==> src/rtl/cpu_pkg.sv <==
// rtl/cpu_pkg.sv - shared CPU types: fetch states, instruction field positions, default widths
package cpu_pkg;

    localparam int ADDR_W_DEF = 16;
    localparam int DATA_W_DEF = 16;

    typedef enum logic [1:0] {
        FETCH_W0 = 2'd0,
        FETCH_W1 = 2'd1,
        VALID    = 2'd2
    } fetch_state_e;

    // Instruction word: [15:14] mode, [13:12] byte, [11:8] opcode, [7:5] op1, [4:2] op2, [1:0] optype
    localparam int MODE_HI   = 15;
    localparam int MODE_LO   = 14;
    localparam int BYTE_HI   = 13;
    localparam int BYTE_LO   = 12;
    localparam int OPCODE_HI = 11;
    localparam int OPCODE_LO = 8;
    localparam int OP1_HI    = 7;
    localparam int OP1_LO    = 5;
    localparam int OP2_HI    = 4;
    localparam int OP2_LO    = 2;
    localparam int OPTYPE_HI = 1;
    localparam int OPTYPE_LO = 0;

    localparam logic [1:0] BYTE_TWO_WORD = 2'b10;

endpackage

==> src/rtl/ifetch_len_decode.sv <==
// rtl/ifetch_len_decode.sv - instruction length decode from the byte field of the first word
module ifetch_len_decode
    import cpu_pkg::*;
(
    input  logic [1:0] byte_field,
    output logic       two_word
);

    assign two_word = (byte_field == BYTE_TWO_WORD);

endmodule

==> src/rtl/ifetch_unit.sv <==
// rtl/ifetch_unit.sv - instruction fetch front end; IFETCH_PREFETCH_EN enables next-pc prefetch in VALID
module ifetch_unit
    import cpu_pkg::*;
#(
    parameter int                ADDR_W   = ADDR_W_DEF,
    parameter int                DATA_W   = DATA_W_DEF,
    parameter logic [ADDR_W-1:0] RESET_PC = '0
) (
    input  logic              clk,
    input  logic              rst_n,
    output logic [ADDR_W-1:0] rom_addr,
    input  logic [ADDR_W-1:0] rom_addr_in,
    input  logic [DATA_W-1:0] rom_data_in,
    output logic              ins_valid,
    input  logic              ins_ready,
    output logic [DATA_W-1:0] ins_word0,
    output logic [DATA_W-1:0] ins_word1,
    output logic              ins_two_word,
    output logic [ADDR_W-1:0] ins_pc,
    input  logic              redirect,
    input  logic [ADDR_W-1:0] redirect_pc
);

    localparam logic [1:0] ST_FETCH_W0 = FETCH_W0;
    localparam logic [1:0] ST_FETCH_W1 = FETCH_W1;
    localparam logic [1:0] ST_VALID    = VALID;

    logic [1:0]        state;
    logic [ADDR_W-1:0] pc;
    logic [ADDR_W-1:0] pc_p1;
    logic [ADDR_W-1:0] pc_p2;
    logic [ADDR_W-1:0] next_pc;
    logic              two_word_in;
    logic              tag_w0;
    logic              tag_w1;

    ifetch_len_decode u_len_decode (
        .byte_field (rom_data_in[BYTE_HI:BYTE_LO]),
        .two_word   (two_word_in)
    );

    // All pc arithmetic wraps modulo 2^ADDR_W
    assign pc_p1   = pc + ADDR_W'(1);
    assign pc_p2   = pc + ADDR_W'(2);
    assign next_pc = ins_two_word ? pc_p2 : pc_p1;

    // The ROM echoes the address it sampled; only a matching echo carries the word we asked for
    assign tag_w0 = (rom_addr_in == pc);
    assign tag_w1 = (rom_addr_in == pc_p1);

    assign ins_valid = (state == ST_VALID);

    always_ff @(posedge clk or negedge rst_n) begin
        if (!rst_n) begin
            state        <= ST_FETCH_W0;
            pc           <= RESET_PC;
            rom_addr     <= RESET_PC;
            ins_word0    <= '0;
            ins_word1    <= '0;
            ins_two_word <= 1'b0;
            ins_pc       <= '0;
        end else if (redirect) begin
            // A coincident handshake has already been seen by the decoder; just restart here
            state    <= ST_FETCH_W0;
            pc       <= redirect_pc;
            rom_addr <= redirect_pc;
        end else begin
            case (state)
                ST_FETCH_W0: begin
                    if (tag_w0) begin
                        ins_word0 <= rom_data_in;
                        ins_pc    <= pc;
                        if (two_word_in) begin
                            rom_addr <= pc_p1;
                            state    <= ST_FETCH_W1;
                        end else begin
                            ins_word1    <= '0;
                            ins_two_word <= 1'b0;
                            state        <= ST_VALID;
`ifdef IFETCH_PREFETCH_EN
                            rom_addr     <= pc_p1;
`endif
                        end
                    end
                end
                ST_FETCH_W1: begin
                    if (tag_w1) begin
                        ins_word1    <= rom_data_in;
                        ins_two_word <= 1'b1;
                        state        <= ST_VALID;
`ifdef IFETCH_PREFETCH_EN
                        rom_addr     <= pc_p2;
`endif
                    end
                end
                ST_VALID: begin
                    if (ins_ready) begin
                        pc       <= next_pc;
                        rom_addr <= next_pc;
                        state    <= ST_FETCH_W0;
                    end
                end
                default: state <= ST_FETCH_W0;
            endcase
        end
    end

endmodule

==> config.mk <==
export PLATFORM = ihp-sg13g2
export DESIGN_NAME = ifetch_unit
export DESIGN_NICKNAME = d
export VERILOG_FILES = /design/src/rtl/cpu_pkg.sv /design/src/rtl/ifetch_len_decode.sv /design/src/rtl/ifetch_unit.sv
export SDC_FILE = /design/constraint.sdc
export NUM_CORES = 1
export LEC_CHECK = 0
export ABC_AREA = 1
export BUFFER_PORTS_ARGS = -buffer_cell sg13g2_buf_2
export CAP_MARGIN = 20
export CORE_ASPECT_RATIO = 1.5
export CORE_UTILIZATION = 57
export CTS_BUF_LIST = sg13g2_buf_2 sg13g2_buf_4 sg13g2_buf_8
export DETAILED_ROUTE_END_ITERATION = 12
export GPL_TIMING_DRIVEN = 0
export PLACE_DENSITY = 0.91
export SETUP_SLACK_MARGIN = 0.1
export SLEW_MARGIN = 20
export SYNTH_ARGS = -nofsm -noshare
export SYNTH_HDL_FRONTEND = slang
export SYNTH_SLANG_ARGS = --single-unit
==> constraint.sdc <==
create_clock -name clk -period 2.7 [get_ports clk]
set_clock_uncertainty 0.2 [all_clocks]
set_input_delay 0.675 -clock clk [delete_from_list [all_inputs] [get_ports clk]]
set_output_delay 0.675 -clock clk [all_outputs]
set_load 0.05 [all_outputs]
After elaboration in Yosys (flattened, before gate mapping)

Cells that the tools add are included.

Bits in registers: 83
Bits of input ports: 52
Output and inout port bits: 66
Word-level logic and storage cells: 54

$add $sub $neg: 2
Equality and inequality tests: 12
Multiplexer cells: 22
Bitwise gates (word level): 1
Reduce and logical (&&, ||, !) cells: 10

Operator list:

| cell                                                                     | count |
|---|---|
| 16-bit 2-to-1 mux                                                        | 10 |
| 16-bit case mux with 2 select lines                                      | 2 |
| 16-bit equality test                                                     | 2 |
| 16-bit by 1-bit adder with 16-bit output (second input constant)         | 1 |
| 16-bit by 2-bit adder with 16-bit output (second input constant)         | 1 |
| 2-bit 2-to-1 mux                                                         | 5 |
| 3-bit inequality test (second input constant)                            | 3 |
| 2-bit inequality test (second input constant)                            | 3 |
| 2-bit case mux with 3 select lines                                       | 1 |
| 3-bit AND reduction                                                      | 2 |
| 2-bit nonzero test                                                       | 3 |
| 5-bit AND reduction                                                      | 1 |
| 2-bit equality test (second input constant)                              | 2 |
| 4-bit AND reduction                                                      | 1 |
| 1-bit 2-to-1 mux                                                         | 3 |
| 3-bit by 1-bit inequality test with 1-bit output (second input constant) | 1 |
| 3-bit nonzero test                                                       | 1 |
| 2-bit by 1-bit equality test with 1-bit output (second input constant)   | 1 |
| 2-bit zero test                                                          | 1 |
| 1-bit case mux with 2 select lines                                       | 1 |
| 2-bit AND reduction                                                      | 1 |
| 1-bit NOT                                                                | 1 |

Logic depth before layout (Yosys ltp)

Gate-level depths: netlist (run 1).

Depth after elaboration: 5
Mapped depth: 20

Hierarchy

From an unflattened synthesis (run 1), not the netlist that was laid out.

Cells, all modules: 643
Area total of the unflattened synthesis: 9016.7 um^2

Modules (own cells, without submodules):

| module            | times used | cells each | area an instance (um^2) | sequential area each (um^2) |
|---|---|---|---|---|
| ifetch_unit       | 1          | 641        | 8998.5                  | 4066.1 |
| ifetch_len_decode | 1          | 2          | 18.1                    | 0.0 |

Worst setup path after synthesis (run 1)

Ideal clock, no wire load.

Path kind: input to register
From: in rom_addr_in[14]
To: reg rom_addr[5]
Setup time: 0.128 ns
Arrival time: 1.797 ns
Required time: 2.372 ns
Slack: 0.575 ns
Cell stages on the path: 12
Buffers on the path: 3
Cell sequence: xnor2_1 -> inv_1 -> nor2_1 -> nand3_1 -> nor4_1 -> nand2b_1 -> buf_2 -> nand2b_1 -> nand3_1 -> buf_1 -> buf_1 -> o21ai_1

Longest elaborated chain between the ends: 3

Ends and longest elaborated chain:

| element                                | RTL line          | text |
|---|---|---|
| from (decl)                            | ifetch_unit.sv:12 | `input logic [ADDR_W-1:0] rom_addr_in,` |
| 16-bit equality test                   | ifetch_unit.sv:48 | `assign tag_w0 = (rom_addr_in == pc);` |
| 3-bit inequality test (no source line) | n/a               |  |
| 4-bit AND reduction (no source line)   | n/a               |  |
| to (signal assigned)                   | ifetch_unit.sv:66 | `rom_addr <= redirect_pc;` |
| to (signal assigned)                   | ifetch_unit.sv:74 | `rom_addr <= pc_p1;` |
| to (signal assigned)                   | ifetch_unit.sv:99 | `rom_addr <= next_pc;` |
| to (decl)                              | ifetch_unit.sv:11 | `output logic [ADDR_W-1:0] rom_addr,` |

No other way between the ends.
A chain may end at the register's enable or synchronous reset.

Final worst setup path (run 1)

From: reg pc[7]
To: reg ins_word1[8]

Longest elaborated chain between the ends: 4
Elaborated cells between the ends (all ways): 6
Classes of those cells: 1 x add/sub; 4 x eq/ne; 1 x reduce/logical

Ends and longest elaborated chain:

| element                                  | RTL line          | text |
|---|---|---|
| from (decl)                              | ifetch_unit.sv:29 | `logic [ADDR_W-1:0] pc;` |
| from (signal assigned)                   | ifetch_unit.sv:65 | `pc <= redirect_pc;` |
| from (signal assigned)                   | ifetch_unit.sv:98 | `pc <= next_pc;` |
| 16-bit by 1-bit adder with 16-bit output | ifetch_unit.sv:43 | `assign pc_p1 = pc + ADDR_W'(1);` |
| 16-bit equality test                     | ifetch_unit.sv:49 | `assign tag_w1 = (rom_addr_in == pc_p1);` |
| 2-bit inequality test (no source line)   | n/a               |  |
| 5-bit AND reduction (no source line) *   | n/a               |  |
| to (signal assigned)                     | ifetch_unit.sv:88 | `ins_word1 <= rom_data_in;` |
| to (decl)                                | ifetch_unit.sv:17 | `output logic [DATA_W-1:0] ins_word1,` |

Every way passes the cells marked *; elsewhere a longest branch is shown, timed or not.

==> impl_metrics.tcl, run 1 <==
set metrics [dict create \
    path_buf_inv 7 \
    fin_crit_sh_pct 93.7 \
    busiest_layer "Metal2" \
    gp_congestion 0.537 \
    netlist_area_mm2 0.00892 \
    fp.dieH_um 188 \
    clock_latency_ns 0.24 \
    grt_max_degree 17 \
    syn_inst 629 \
    die_w_um 137 \
    critPathLaunchType "flip-flop" \
    max-vdd-ir-drop_mv 3.26 \
    grtUsagemetal3_pct 16.7 \
    crit_type "reg2reg" \
    use_metal2_pct 31.1 \
    cts_buffers 17 \
    track_usage_pct 12.2 \
    path_delay_family "simple AND/OR/NAND/NOR gates" \
    power.total_mw 3.84 \
    use_metal4_pct 3.28 \
    netSwitchingFraction_pct 29.7 \
    grt_pass1_vias 5018 \
    yosysTopAreaCell "dfrbpq_1" \
    critical_path.max_stage_delay_ns 0.26 \
    vias 5388 \
    nNetsFinal 883 \
    routed_wl_um 23800 \
    grt_antenna_before_repair 0 \
    critPathArrivalTime_ns 2.44 \
    tightestPinTransition_ns 0.435 \
    clockPowerShare_pct 21.3 \
    drv_fanout 1 \
    synth.most_common_cell "nand2_1" \
    max_slew_margin_pct 82.6 \
    drv_slew 0 \
    area_growth_syn_to_layout_pct 23.1 \
    cp_max_fo 8 \
    setup_ws_ns 0.169 \
    remaining_drc_errors 0 \
    dp.cells 789 \
    crit_required_ns 2.61 \
    design_area_mm2 0.0110 \
    cts_root_buf "buf_8" \
    synth.distinct_cells 27 \
    violations "fanout limit" \
    seqPwrFrac_pct 50.8 \
    routedWlPerCell_um 28.3 \
    synth_seq_cells 83 \
    synth.top_cell.area_share_pct 45.6 \
    synth_fp_nets 681 \
    cts_tree "done" \
    internal_power_mw 2.70 \
    max_freq_ghz 0.395 \
    pin_count 118 \
    p_leak_nw 354 \
    place_ws_ns -0.308 \
    antennaDiodeCount 0 \
    cp_cell_sequence "nand2_2 -> nor2_2 -> nand2_2 -> buf_1 -> nor2_2 -> nand3_1 -> nand2_1 -> nand3_1 -> nor2b_2 -> nand2_2 -> nor2_2 -> nand2_2 -> nand2_2 -> buf_8 -> buf_2 -> nand3_1 -> buf_8 -> buf_2 -> buf_16 -> buf_4 -> nand2_2 -> nand2_2" \
    detail-route-antenna-nets 0 \
    wl_metal4_um 3270 \
    rsz0062_at_grt "false" \
    synthTopCellsByArea "dfrbpq_1 (46%), nand2_1 (9.8%), o21ai_1 (6.3%), xnor2_1 (5.9%), inv_1 (4.1%)" \
    placed_area_mm2 0.0103 \
    cts_max_path_buffers 2 \
    period_minus_slack_ns 2.53 \
    portBuffers 116 \
    cts.clk_slew.worst_paths_ns 0.04 \
    drtPass1Iterations 4 \
    hpwlAfterDp_um 18800 \
    clock-sinks 83 \
    whs_ns 0.0874 \
    yosys_warnings 1 \
    status "finished with violations" \
    fp.coreArea_mm2 0.0154 \
    combPwrFrac_pct 27.9 \
    dieArea_mm2 0.0258 \
    cp-end-kind "flip-flop" \
    rows 40 \
    start_util_pct 58.0 \
    postCtsHoldBufs 0 \
    ys_top_cells_by_count "nand2_1 (121), dfrbpq_1 (83), inv_1 (67), o21ai_1 (62), nor2_1 (48)" \
    final_cell_count_no_fill 842 \
    hold_viol_final 0 \
    seq_area_frac_synth_pct 45.6 \
    maxCapViolCount 0 \
    p_per_area_mw_per_mm2 350 \
    drt_iter0_drc 555 \
    htreeDepth 4 \
    setup_viol 0 \
    vias_per_cell 6.40 \
    min_path_type "reg2reg" \
    grt_pass1_wl_um 35000 \
    power_switching_mw 1.14 \
    synthFlopType "dfrbpq_1" \
    crit_top_cell "nand2_2" \
    wl_metal3_um 9300 \
    drive_above_1_share_pct 23.4 \
    overflow 0 \
    slowest_stage "dfrbpq_1" \
    nWellTaps 0 \
    synth_area_per_cell_um2 14.2 \
    routedLengthmetal2_um 11200 \
]
cell type report:
cell class | count | area [µm²]
fillers | 686 | 4400
plain buffers | 35 | 394
inverters | 67 | 365
flip-flops and latches | 83 | 4070
clock buffers | 17 | 401
repair buffers | 183 | 1560
clock inverters | 13 | 70.8
multi-input cells | 444 | 4130
stage by stage:
| stage | TNS (ns) | util, % |
|---|---|---|
| detailed placement | -3.88 | 66.9 |
| CTS | 0 | 70.1 |
| finish | 0 | 71.4 |
| floorplan | 0 | - |
| global placement | 0 | 64.8 |
| global route | 0 | 71.4 |
routing by layer:
layer   up-vias  share of wire (%)
Metal1     2523                  -
Metal2     2413                 47
Metal3      436                 39
Metal4       16                 14
Metal5        -               0.24
placed cells by master, fill, tap and decap left out, drive strengths merged, types with 9 or more instances in the layout:
master	n
buf	235
nand2	152
dfrbpq	83
inv	80
o21ai	62
nor2	56
xnor2	36
a21oi	32
nand3	28
a22oi	23
nand4	20
nor2b	13
nand2b	9
registers in the layout, indices dropped and copies added, names as in the netlist:
signal,count
ins_pc,16
ins_word1,16
ins_word0,16
rom_addr,16
ins_two_word,1
state,2
pc,16
cell families (layout without fill, tap and decap cells):
logic type             count (synthesis)  in the layout  synth area share (%)
AO/OA/AOI/OAI                        119            119                  12.6
XOR/XNOR                              37             37                  6.02
buffers and inverters                102            315                  8.48
AND/OR/NAND/NOR                      288            288                  27.3
flip-flops                            83             83                  45.6
final timing paths:
kind | from | endpoint | slack (ns) | cells past startpoint
max | pc[7]$_DFFE_PN0P_ | ins_word1[8]$_DFFE_PN0P_ | 0.17 | 22
min | ins_word0[15]$_DFFE_PN0P_ | ins_word0[15]$_DFFE_PN0P_ | 0.09 | 2
max reg2reg | pc[7]$_DFFE_PN0P_ | ins_word1[8]$_DFFE_PN0P_ | 0.17 | 22
min reg2reg | ins_word0[15]$_DFFE_PN0P_ | ins_word0[15]$_DFFE_PN0P_ | 0.09 | 2
max in group asynchronous | rst_n | ins_word1[5]$_DFFE_PN0P_ | 1.24 | 4
min in group asynchronous | rst_n | ins_word1[11]$_DFFE_PN0P_ | 0.64 | 2
power groups by stage:
stage,logic (mW),registers (mW),clock network [mW]
CTS,1.01,1.95,0.823
global route,1.14,1.96,0.872
global placement,0.948,1.96,0
floorplan,0.512,2.13,0
detailed placement,1.00,1.96,0
finish,1.07,1.95,0.818
tightest hold or removal path, stage by stage (launching register included):
cell	delay, ns
dfrbpq_1	0.18
nand2_1	0.04
o21ai_1	0.04
what timing repair did:
action | CTS | global route
setup buffers | 0 | 23
setup endpoints to repair | 11 | 17
gates resized for setup | 5 | 7
pin swaps | 0 | 9
endpoints found under the hold margin | 0 | 0
No activity file was read; power rests on OpenSTA's default activity.
==> run 2: changes to the inputs <==
--- a/config.mk
+++ b/config.mk
@@ -18,4 +18,5 @@
 export SLEW_MARGIN = 20
 export SYNTH_ARGS = -nofsm -noshare
 export SYNTH_HDL_FRONTEND = slang
+export SYNTH_HIERARCHICAL = 1
 export SYNTH_SLANG_ARGS = --single-unit
==> run 2 against run 1 <==
  * The flow still finishes with violations (fanout limit)
  * Sequential share of layout area up 0.12 points
  * Critical path type is now in2reg
  * Highest routed layer unchanged
  * Utilization down 0.57 points
  * Combinational power about the same
  * Wire length down 2.6%
  * Die area up 0.82%
  * Largest power group unchanged
  * Flip-flop and latch count unchanged
  * Design area down 0.33%
  * Total power down 0.91%
  * Non-clock buffer count down 16
==> impl_metrics.tcl, run 2 <==
set metrics [dict create \
    yosys_warnings 4 \
    antennaDiodeCount 0 \
    synth.top_cell.area_share_pct 45.1 \
    hold_depth 2 \
    routedWlPerCell_um 27.7 \
    grt_antenna_before_repair 0 \
    worstHoldEndpoint "ins_word1[15]$_DFFE_PN0P_" \
    start_util_pct 58.3 \
    syn_inst 643 \
    r2r_cells 23 \
    place_ws_ns -0.228 \
    r2r_slack_ns 0.24 \
    clock_latency_ns 0.24 \
    synth_seq_cells 83 \
    fp.dieH_um 189 \
    portBuffers 116 \
    ys_top_cells_by_count "nand2_1 (130), dfrbpq_1 (83), inv_1 (70), o21ai_1 (62), nor2_1 (48)" \
    fillers 729 \
    synthTopCellsByArea "dfrbpq_1 (45%), nand2_1 (10%), o21ai_1 (6.2%), inv_1 (4.2%), nor2_1 (3.9%)" \
    drive_above_1_share_pct 23.4 \
    drv_fanout 1 \
    crit_required_ns 2.62 \
    gp_congestion 0.533 \
    status "finished with violations" \
    layout_common_cells "nand2_1 (127), buf_2 (124), dfrbpq_1 (83), inv_1 (81), buf_1 (70)" \
    p_leak_nw 356 \
    seq_area_frac_synth_pct 45.1 \
    cts_max_path_buffers 2 \
    nWellTaps 0 \
    path_buf_inv 8 \
    final_cell_count_no_fill 839 \
    grt_pass1_vias 5056 \
    power.total_mw 3.81 \
    cts_buffers 17 \
    path_delay_family "simple AND/OR/NAND/NOR gates" \
    netlist_area_mm2 0.00902 \
    cp-end-kind "flip-flop" \
    regArea_mm2 0.00407 \
    min_path_type "reg2reg" \
    hold_viol_final 0 \
    final_common_cell "nand2_1" \
    htreeDepth 4 \
    cts.clk_slew.worst_paths_ns 0.03 \
    synth.distinct_cells 27 \
    cts_tree "done" \
    rsz0062_at_grt "false" \
    tightestPinTransition_ns 0.276 \
    detail-route-antenna-nets 0 \
    rows 40 \
    cts_root_buf "buf_8" \
    grt_max_degree 17 \
    dp.cells 804 \
    overflow 0 \
    pin_count 118 \
    area_growth_syn_to_layout_pct 21.4 \
    max-vdd-ir-drop_mv 6.68 \
    synth_fp_nets 695 \
    whs_ns 0.0865 \
    drv_slew 0 \
    multi_input_area_mm2 0.00417 \
    track_usage_pct 12.2 \
    setup_viol 0 \
    vias 5260 \
    crit_top_cell "nand2_2" \
    p_per_area_mw_per_mm2 348 \
    r2r-start "pc[6]$_DFFE_PN0P_" \
    clock-sinks 83 \
    slowest_stage "buf_2" \
    max_freq_ghz 0.398 \
    hpwlAfterDp_um 18900 \
    cp_max_fo 8 \
    violations "fanout limit" \
    dieArea_mm2 0.0260 \
    critPathArrivalTime_ns 2.43 \
    drt_iter0_drc 460 \
    nNetsFinal 880 \
    grt_pass1_wl_um 35000 \
    yosysTopAreaCell "dfrbpq_1" \
    synth.most_common_cell "nand2_1" \
    timing.rr.end "ins_word1[14]$_DFFE_PN0P_" \
    setup_ws_ns 0.190 \
    period_minus_slack_ns 2.51 \
    max_slew_margin_pct 89.0 \
    remaining_drc_errors 0 \
    drtPass1Iterations 5 \
    fp.coreArea_mm2 0.0155 \
    fin_crit_sh_pct 93.0 \
    crit_type "in2reg" \
    routed_wl_um 23200 \
    synthFlopType "dfrbpq_1" \
    critPathLaunchType "primary input" \
    critical_path.max_stage_delay_ns 0.13 \
    maxCapViolCount 0 \
    cp_cell_sequence "buf_2 -> inv_1 -> nand2_1 -> nand2_1 -> nand2_1 -> nand2_1 -> nor2b_1 -> nand2_1 -> nor2_2 -> nand2_2 -> nor2_2 -> nand2_2 -> nor2_2 -> nand2_2 -> nand2_2 -> buf_8 -> buf_2 -> nand3_1 -> buf_8 -> buf_2 -> buf_16 -> buf_4 -> nand2_2 -> nand2_2" \
    die_w_um 138 \
    synth_area_per_cell_um2 14.0 \
    vias_per_cell 6.27 \
    min_from "ins_word1[15]$_DFFE_PN0P_" \
]
-- run 2: cell types whose count changed after synthesis, moves of 2 or more --
cell      delta
xnor2_1     -17
inv_1        +3
nand2_2      -3
a21o_1       +7
and2_1       -2
nand2_1      +9
xor2_1       +8
nand3_1      +5
nand3b_1     +3
nand2b_1     -2
-- run 2: worst max path at each step --
stage / from / end / depth (start not counted)
after floorplan: rom_addr_in[1] / ins_word1[10]$_DFFE_PN0P_ / 20
after global placement: rom_addr_in[14] / rom_addr[11]$_DFFE_PN0P_ / 10
after detailed placement: rom_addr_in[2] / ins_word1[14]$_DFFE_PN0P_ / 24
after CTS: pc[0]$_DFFE_PN0P_ / ins_word1[13]$_DFFE_PN0P_ / 23
after global routing: rom_addr_in[2] / ins_word1[8]$_DFFE_PN0P_ / 24
final: rom_addr_in[2] / ins_word1[14]$_DFFE_PN0P_ / 24
-- run 2: area by class of cell --
type / count / share of cell area (%)
clock inverter: 13 / 0.646
sequential: 83 / 37.1
timing repair buffer: 166 / 13.1
multi-input combinational: 453 / 38.1
inverter: 71 / 3.58
clock buffer: 17 / 3.66
buffer: 36 / 3.73
-- run 2: what timing repair did --
| item | 4_1_cts | 5_1_grt |
|---|---|---|
| hold buffers | 0 | 0 |
| setup endpoints to repair | 8 | 20 |
| setup buffers | 3 | 2 |
| cloned | 0 | 0 |
| pin swaps | 1 | 1 |
| gates resized for setup | 3 | 10 |
-- run 2: report_power, final --
| part | internal, mW | total, mW | switching (mW) |
|---|---|---|---|
| registers | 1.88 | 1.95 | 0.0756 |
| clock network | 0.473 | 0.820 | 0.347 |
| logic | 0.344 | 1.04 | 0.691 |
-- run 2: per-stage QoR --
step	setup TNS, ns	utilization, %	cell area (µm²)
2_1_floorplan	0	-	9020
3_3_place_gp	0	65.1	10100
3_5_place_dp	-2.63	67.3	10400
4_1_cts	0	70.5	10900
5_1_grt	0	70.8	10900
6_report	0	70.8	10900
-- run 2: worst reg2reg max path: stages (launching register included) --
cell and delay [ns]:
dfrbpq_1 0.21, buf_16 0.10, nand2_2 0.08, nor2b_2 0.16, nand3b_1 0.13, buf_4 0.11
nor2_2 0.08, nor2_1 0.06, nor2_2 0.07, nand2_2 0.06, nor2_2 0.06, nand2_2 0.05
nor2_2 0.06, nand2_2 0.06, nand2_2 0.04, buf_8 0.07, buf_2 0.11, nand3_1 0.11
buf_8 0.10, buf_2 0.13, buf_16 0.10, buf_4 0.11, nand2_2 0.04, nand2_2 0.04
-- run 2: layer usage --
layer | track usage (%) | part of all wire, % | up-vias | routed length [µm]
Metal1 | - | - | 2554 | -
Metal3 | 16.2 | 38 | 360 | 8900
Metal2 | 32.9 | 48 | 2338 | 11200
Metal5 | 0 | 0.14 | - | 32
Metal4 | 2.18 | 13 | 8 | 3070
-- run 2: cell families after synthesis --
logic type	after synthesis	share of synthesized area (%)
AND/OR/NAND/NOR	299	28.1
XOR/XNOR	28	4.51
flip-flops	83	45.1
AO/OA/AOI/OAI	126	13.5
buffers and inverters	107	8.83
==> run 3: changes to the inputs <==
--- a/config.mk
+++ b/config.mk
@@ -7,13 +7,12 @@
 export LEC_CHECK = 0
 export ABC_AREA = 1
 export BUFFER_PORTS_ARGS = -buffer_cell sg13g2_buf_2
-export CAP_MARGIN = 20
 export CORE_ASPECT_RATIO = 1.5
-export CORE_UTILIZATION = 57
+export CORE_UTILIZATION = 55
 export CTS_BUF_LIST = sg13g2_buf_2 sg13g2_buf_4 sg13g2_buf_8
 export DETAILED_ROUTE_END_ITERATION = 12
 export GPL_TIMING_DRIVEN = 0
-export PLACE_DENSITY = 0.91
+export PLACE_DENSITY = 0.88
 export SETUP_SLACK_MARGIN = 0.1
 export SLEW_MARGIN = 20
 export SYNTH_ARGS = -nofsm -noshare
==> constraint.sdc (replaced) <==
create_clock -name clk -period 2.95 [get_ports clk]
set_clock_uncertainty 0.2 [all_clocks]
set_input_delay 0.7375 -clock clk [delete_from_list [all_inputs] [get_ports clk]]
set_output_delay 0.7375 -clock clk [all_outputs]
set_load 0.05 [all_outputs]
==> run 3 against run 2 <==
  * The run still ends with fanout limit unresolved
  * Combinational power down 9.7%
  * Design area down 0.35%
  * Die area up 2.8%
  * First-iteration DRC count increased by 19%
  * Via count increased by 0.89%
  * Register-to-register slack better by 0.11 ns
  * Sequential share of layout area is 0.13 points higher
==> impl_metrics.tcl, run 3 (synthesis results as in run 2) <==
set metrics [dict create \
    status "finished with violations" \
    violations "fanout limit" \
    cts_root_buf "buf_8" \
    crit_required_ns 2.87 \
    r2r_cells 22 \
    rsz0062_at_grt "false" \
    drt_iter0_drc 548 \
    max-vdd-ir-drop_mv 4.42 \
    die_w_um 140 \
    portBuffers 116 \
    period_minus_slack_ns 2.65 \
    fin_crit_sh_pct 89.9 \
    r2r_slack_ns 0.35 \
    cts_buffers 17 \
    dieArea_mm2 0.0268 \
    crit_type "in2reg" \
    drive_above_1_share_pct 22.2 \
    remaining_drc_errors 0 \
    max_freq_ghz 0.377 \
    start_util_pct 55.9 \
    area_growth_syn_to_layout_pct 21.0 \
    vias_per_cell 6.33 \
    netSwitchingFraction_pct 29.1 \
    hpwlAfterDp_um 18900 \
    nNetsFinal 880 \
    overflow 0 \
    track_usage_pct 11.8 \
    maxCapViolCount 0 \
    place_ws_ns -0.0403 \
    setup_ws_ns 0.299 \
    tightestPinTransition_ns 0.257 \
    critPathLaunchType "primary input" \
    crit_start "redirect" \
    htreeDepth 4 \
    grt_max_degree 17 \
    setup_viol 0 \
    internal_power_mw 2.46 \
    fp.dieH_um 192 \
    grt_pass1_wl_um 34600 \
    detail-route-antenna-nets 0 \
    hold_viol_final 0 \
    cp-end-kind "flip-flop" \
    final_common_cell "nand2_1" \
    cts.clk_slew.worst_paths_ns 0.03 \
    layout_common_cells "nand2_1 (130), buf_2 (123), inv_1 (83), dfrbpq_1 (83), buf_1 (73)" \
    cts_tree "done" \
    combPwrFrac_pct 27.0 \
    pin_count 118 \
    drv_slew 0 \
    critPathCapture "rom_addr[2]$_DFFE_PN0P_" \
    min_path_type "reg2reg" \
    grt_pass1_vias 5065 \
    max_slew_margin_pct 89.7 \
    routed_wl_um 23300 \
    clock-sinks 83 \
    seqPwrFrac_pct 51.4 \
    vias 5307 \
    drv_fanout 1 \
    power_switching_mw 1.01 \
    p_per_area_mw_per_mm2 318 \
    timing.rr.end "ins_word1[12]$_DFFE_PN0P_" \
    drtPass1Iterations 5 \
    routedWlPerCell_um 27.7 \
    clock_latency_ns 0.24 \
    clockPowerShare_pct 21.6 \
    fp.coreArea_mm2 0.0161 \
    cts_max_path_buffers 2 \
    cp_max_fo 8 \
    rows 41 \
    setup_tns_ns 0 \
    antennaDiodeCount 0 \
    nWellTaps 0 \
    grt_antenna_before_repair 0 \
    min_from "ins_word1[14]$_DFFE_PN0P_" \
    p_leak_nw 391 \
    power.total_mw 3.47 \
    r2r-start "pc[6]$_DFFE_PN0P_" \
    gp_congestion 0.506 \
    critPathArrivalTime_ns 2.57 \
]
==> run 3: changes by cell type in the layout (fill, tap and decap cells not counted), moves of 2 or more <==
cell,delta
buf_4,-2
inv_1,+2
inv_2,-2
nor2_1,+2
nand2_1,+3
nor2_2,-2
nand2_2,-3
buf_1,+3
==> run 3: per-stage QoR <==
step / instance area, µm² / util [%] / hold WS, ns / instances
2_1_floorplan: 9020 / - / 0.157 / 643
3_3_place_gp: 10100 / 62.4 / 0.0747 / 759
3_5_place_dp: 10400 / 64.4 / 0.0805 / 805
4_1_cts: 10900 / 67.4 / 0.0908 / 835
5_1_grt: 10900 / 67.6 / 0.103 / 839
6_report: 10900 / 67.6 / 0.0888 / 839
==> run 3: worst min path at each step <==
stage | endpoint | cells after the start
global placement | ins_word1[11]$_DFFE_PN0P_ | 2
global route | ins_word1[14]$_DFFE_PN0P_ | 2
finish | ins_word1[14]$_DFFE_PN0P_ | 2
detailed placement | ins_word1[1]$_DFFE_PN0P_ | 2
floorplan | ins_pc[7]$_DFFE_PN0P_ | 2
CTS | ins_word1[1]$_DFFE_PN0P_ | 2
==> run 3: what timing repair did <==
item	CTS	global route
endpoints found under the setup margin	0	8
hold buffers	0	0
resized for setup	0	3
endpoints found under the hold margin	0	0
setup buffers	0	4
==> run 3: area by class of cell <==
type / instances / area [µm²]
Clock buffer: 17 / 401
Inverter: 71 / 388
Buffer: 36 / 408
Fill cell: 819 / 5230
Clock inverter: 13 / 70.8
Sequential cell: 83 / 4070
Timing Repair Buffer: 166 / 1420
Multi-Input combinational cell: 453 / 4150
==> run 3: critical path, stage by stage <==
cell,delay [ns]
buf_1,0.07
buf_1,0.18
inv_1,0.10
buf_1,0.24
nand2b_1,0.13
nand2b_1,0.14
nand3_1,0.09
buf_1,0.10
buf_1,0.18
buf_1,0.18
buf_1,0.26
a21o_1,0.17
==> run 3: routing by layer <==
metal | vias up | track usage, % | wire length (µm)
Metal5 | - | 0 | 16
Metal3 | 364 | 15.5 | 8930
Metal2 | 2393 | 31.5 | 11100
Metal1 | 2546 | - | -
Metal4 | 4 | 2.73 | 3260
==> run 3: power groups by stage <==
| stage | combinational (mW) | sequential, mW | clock (mW) |
|---|---|---|---|
| floorplan | 0.466 | 1.96 | 0 |
| global placement | 0.869 | 1.79 | 0 |
| detailed placement | 0.918 | 1.80 | 0 |
| CTS | 0.928 | 1.78 | 0.759 |
| global route | 1.01 | 1.79 | 0.802 |
| finish | 0.939 | 1.78 | 0.749 |
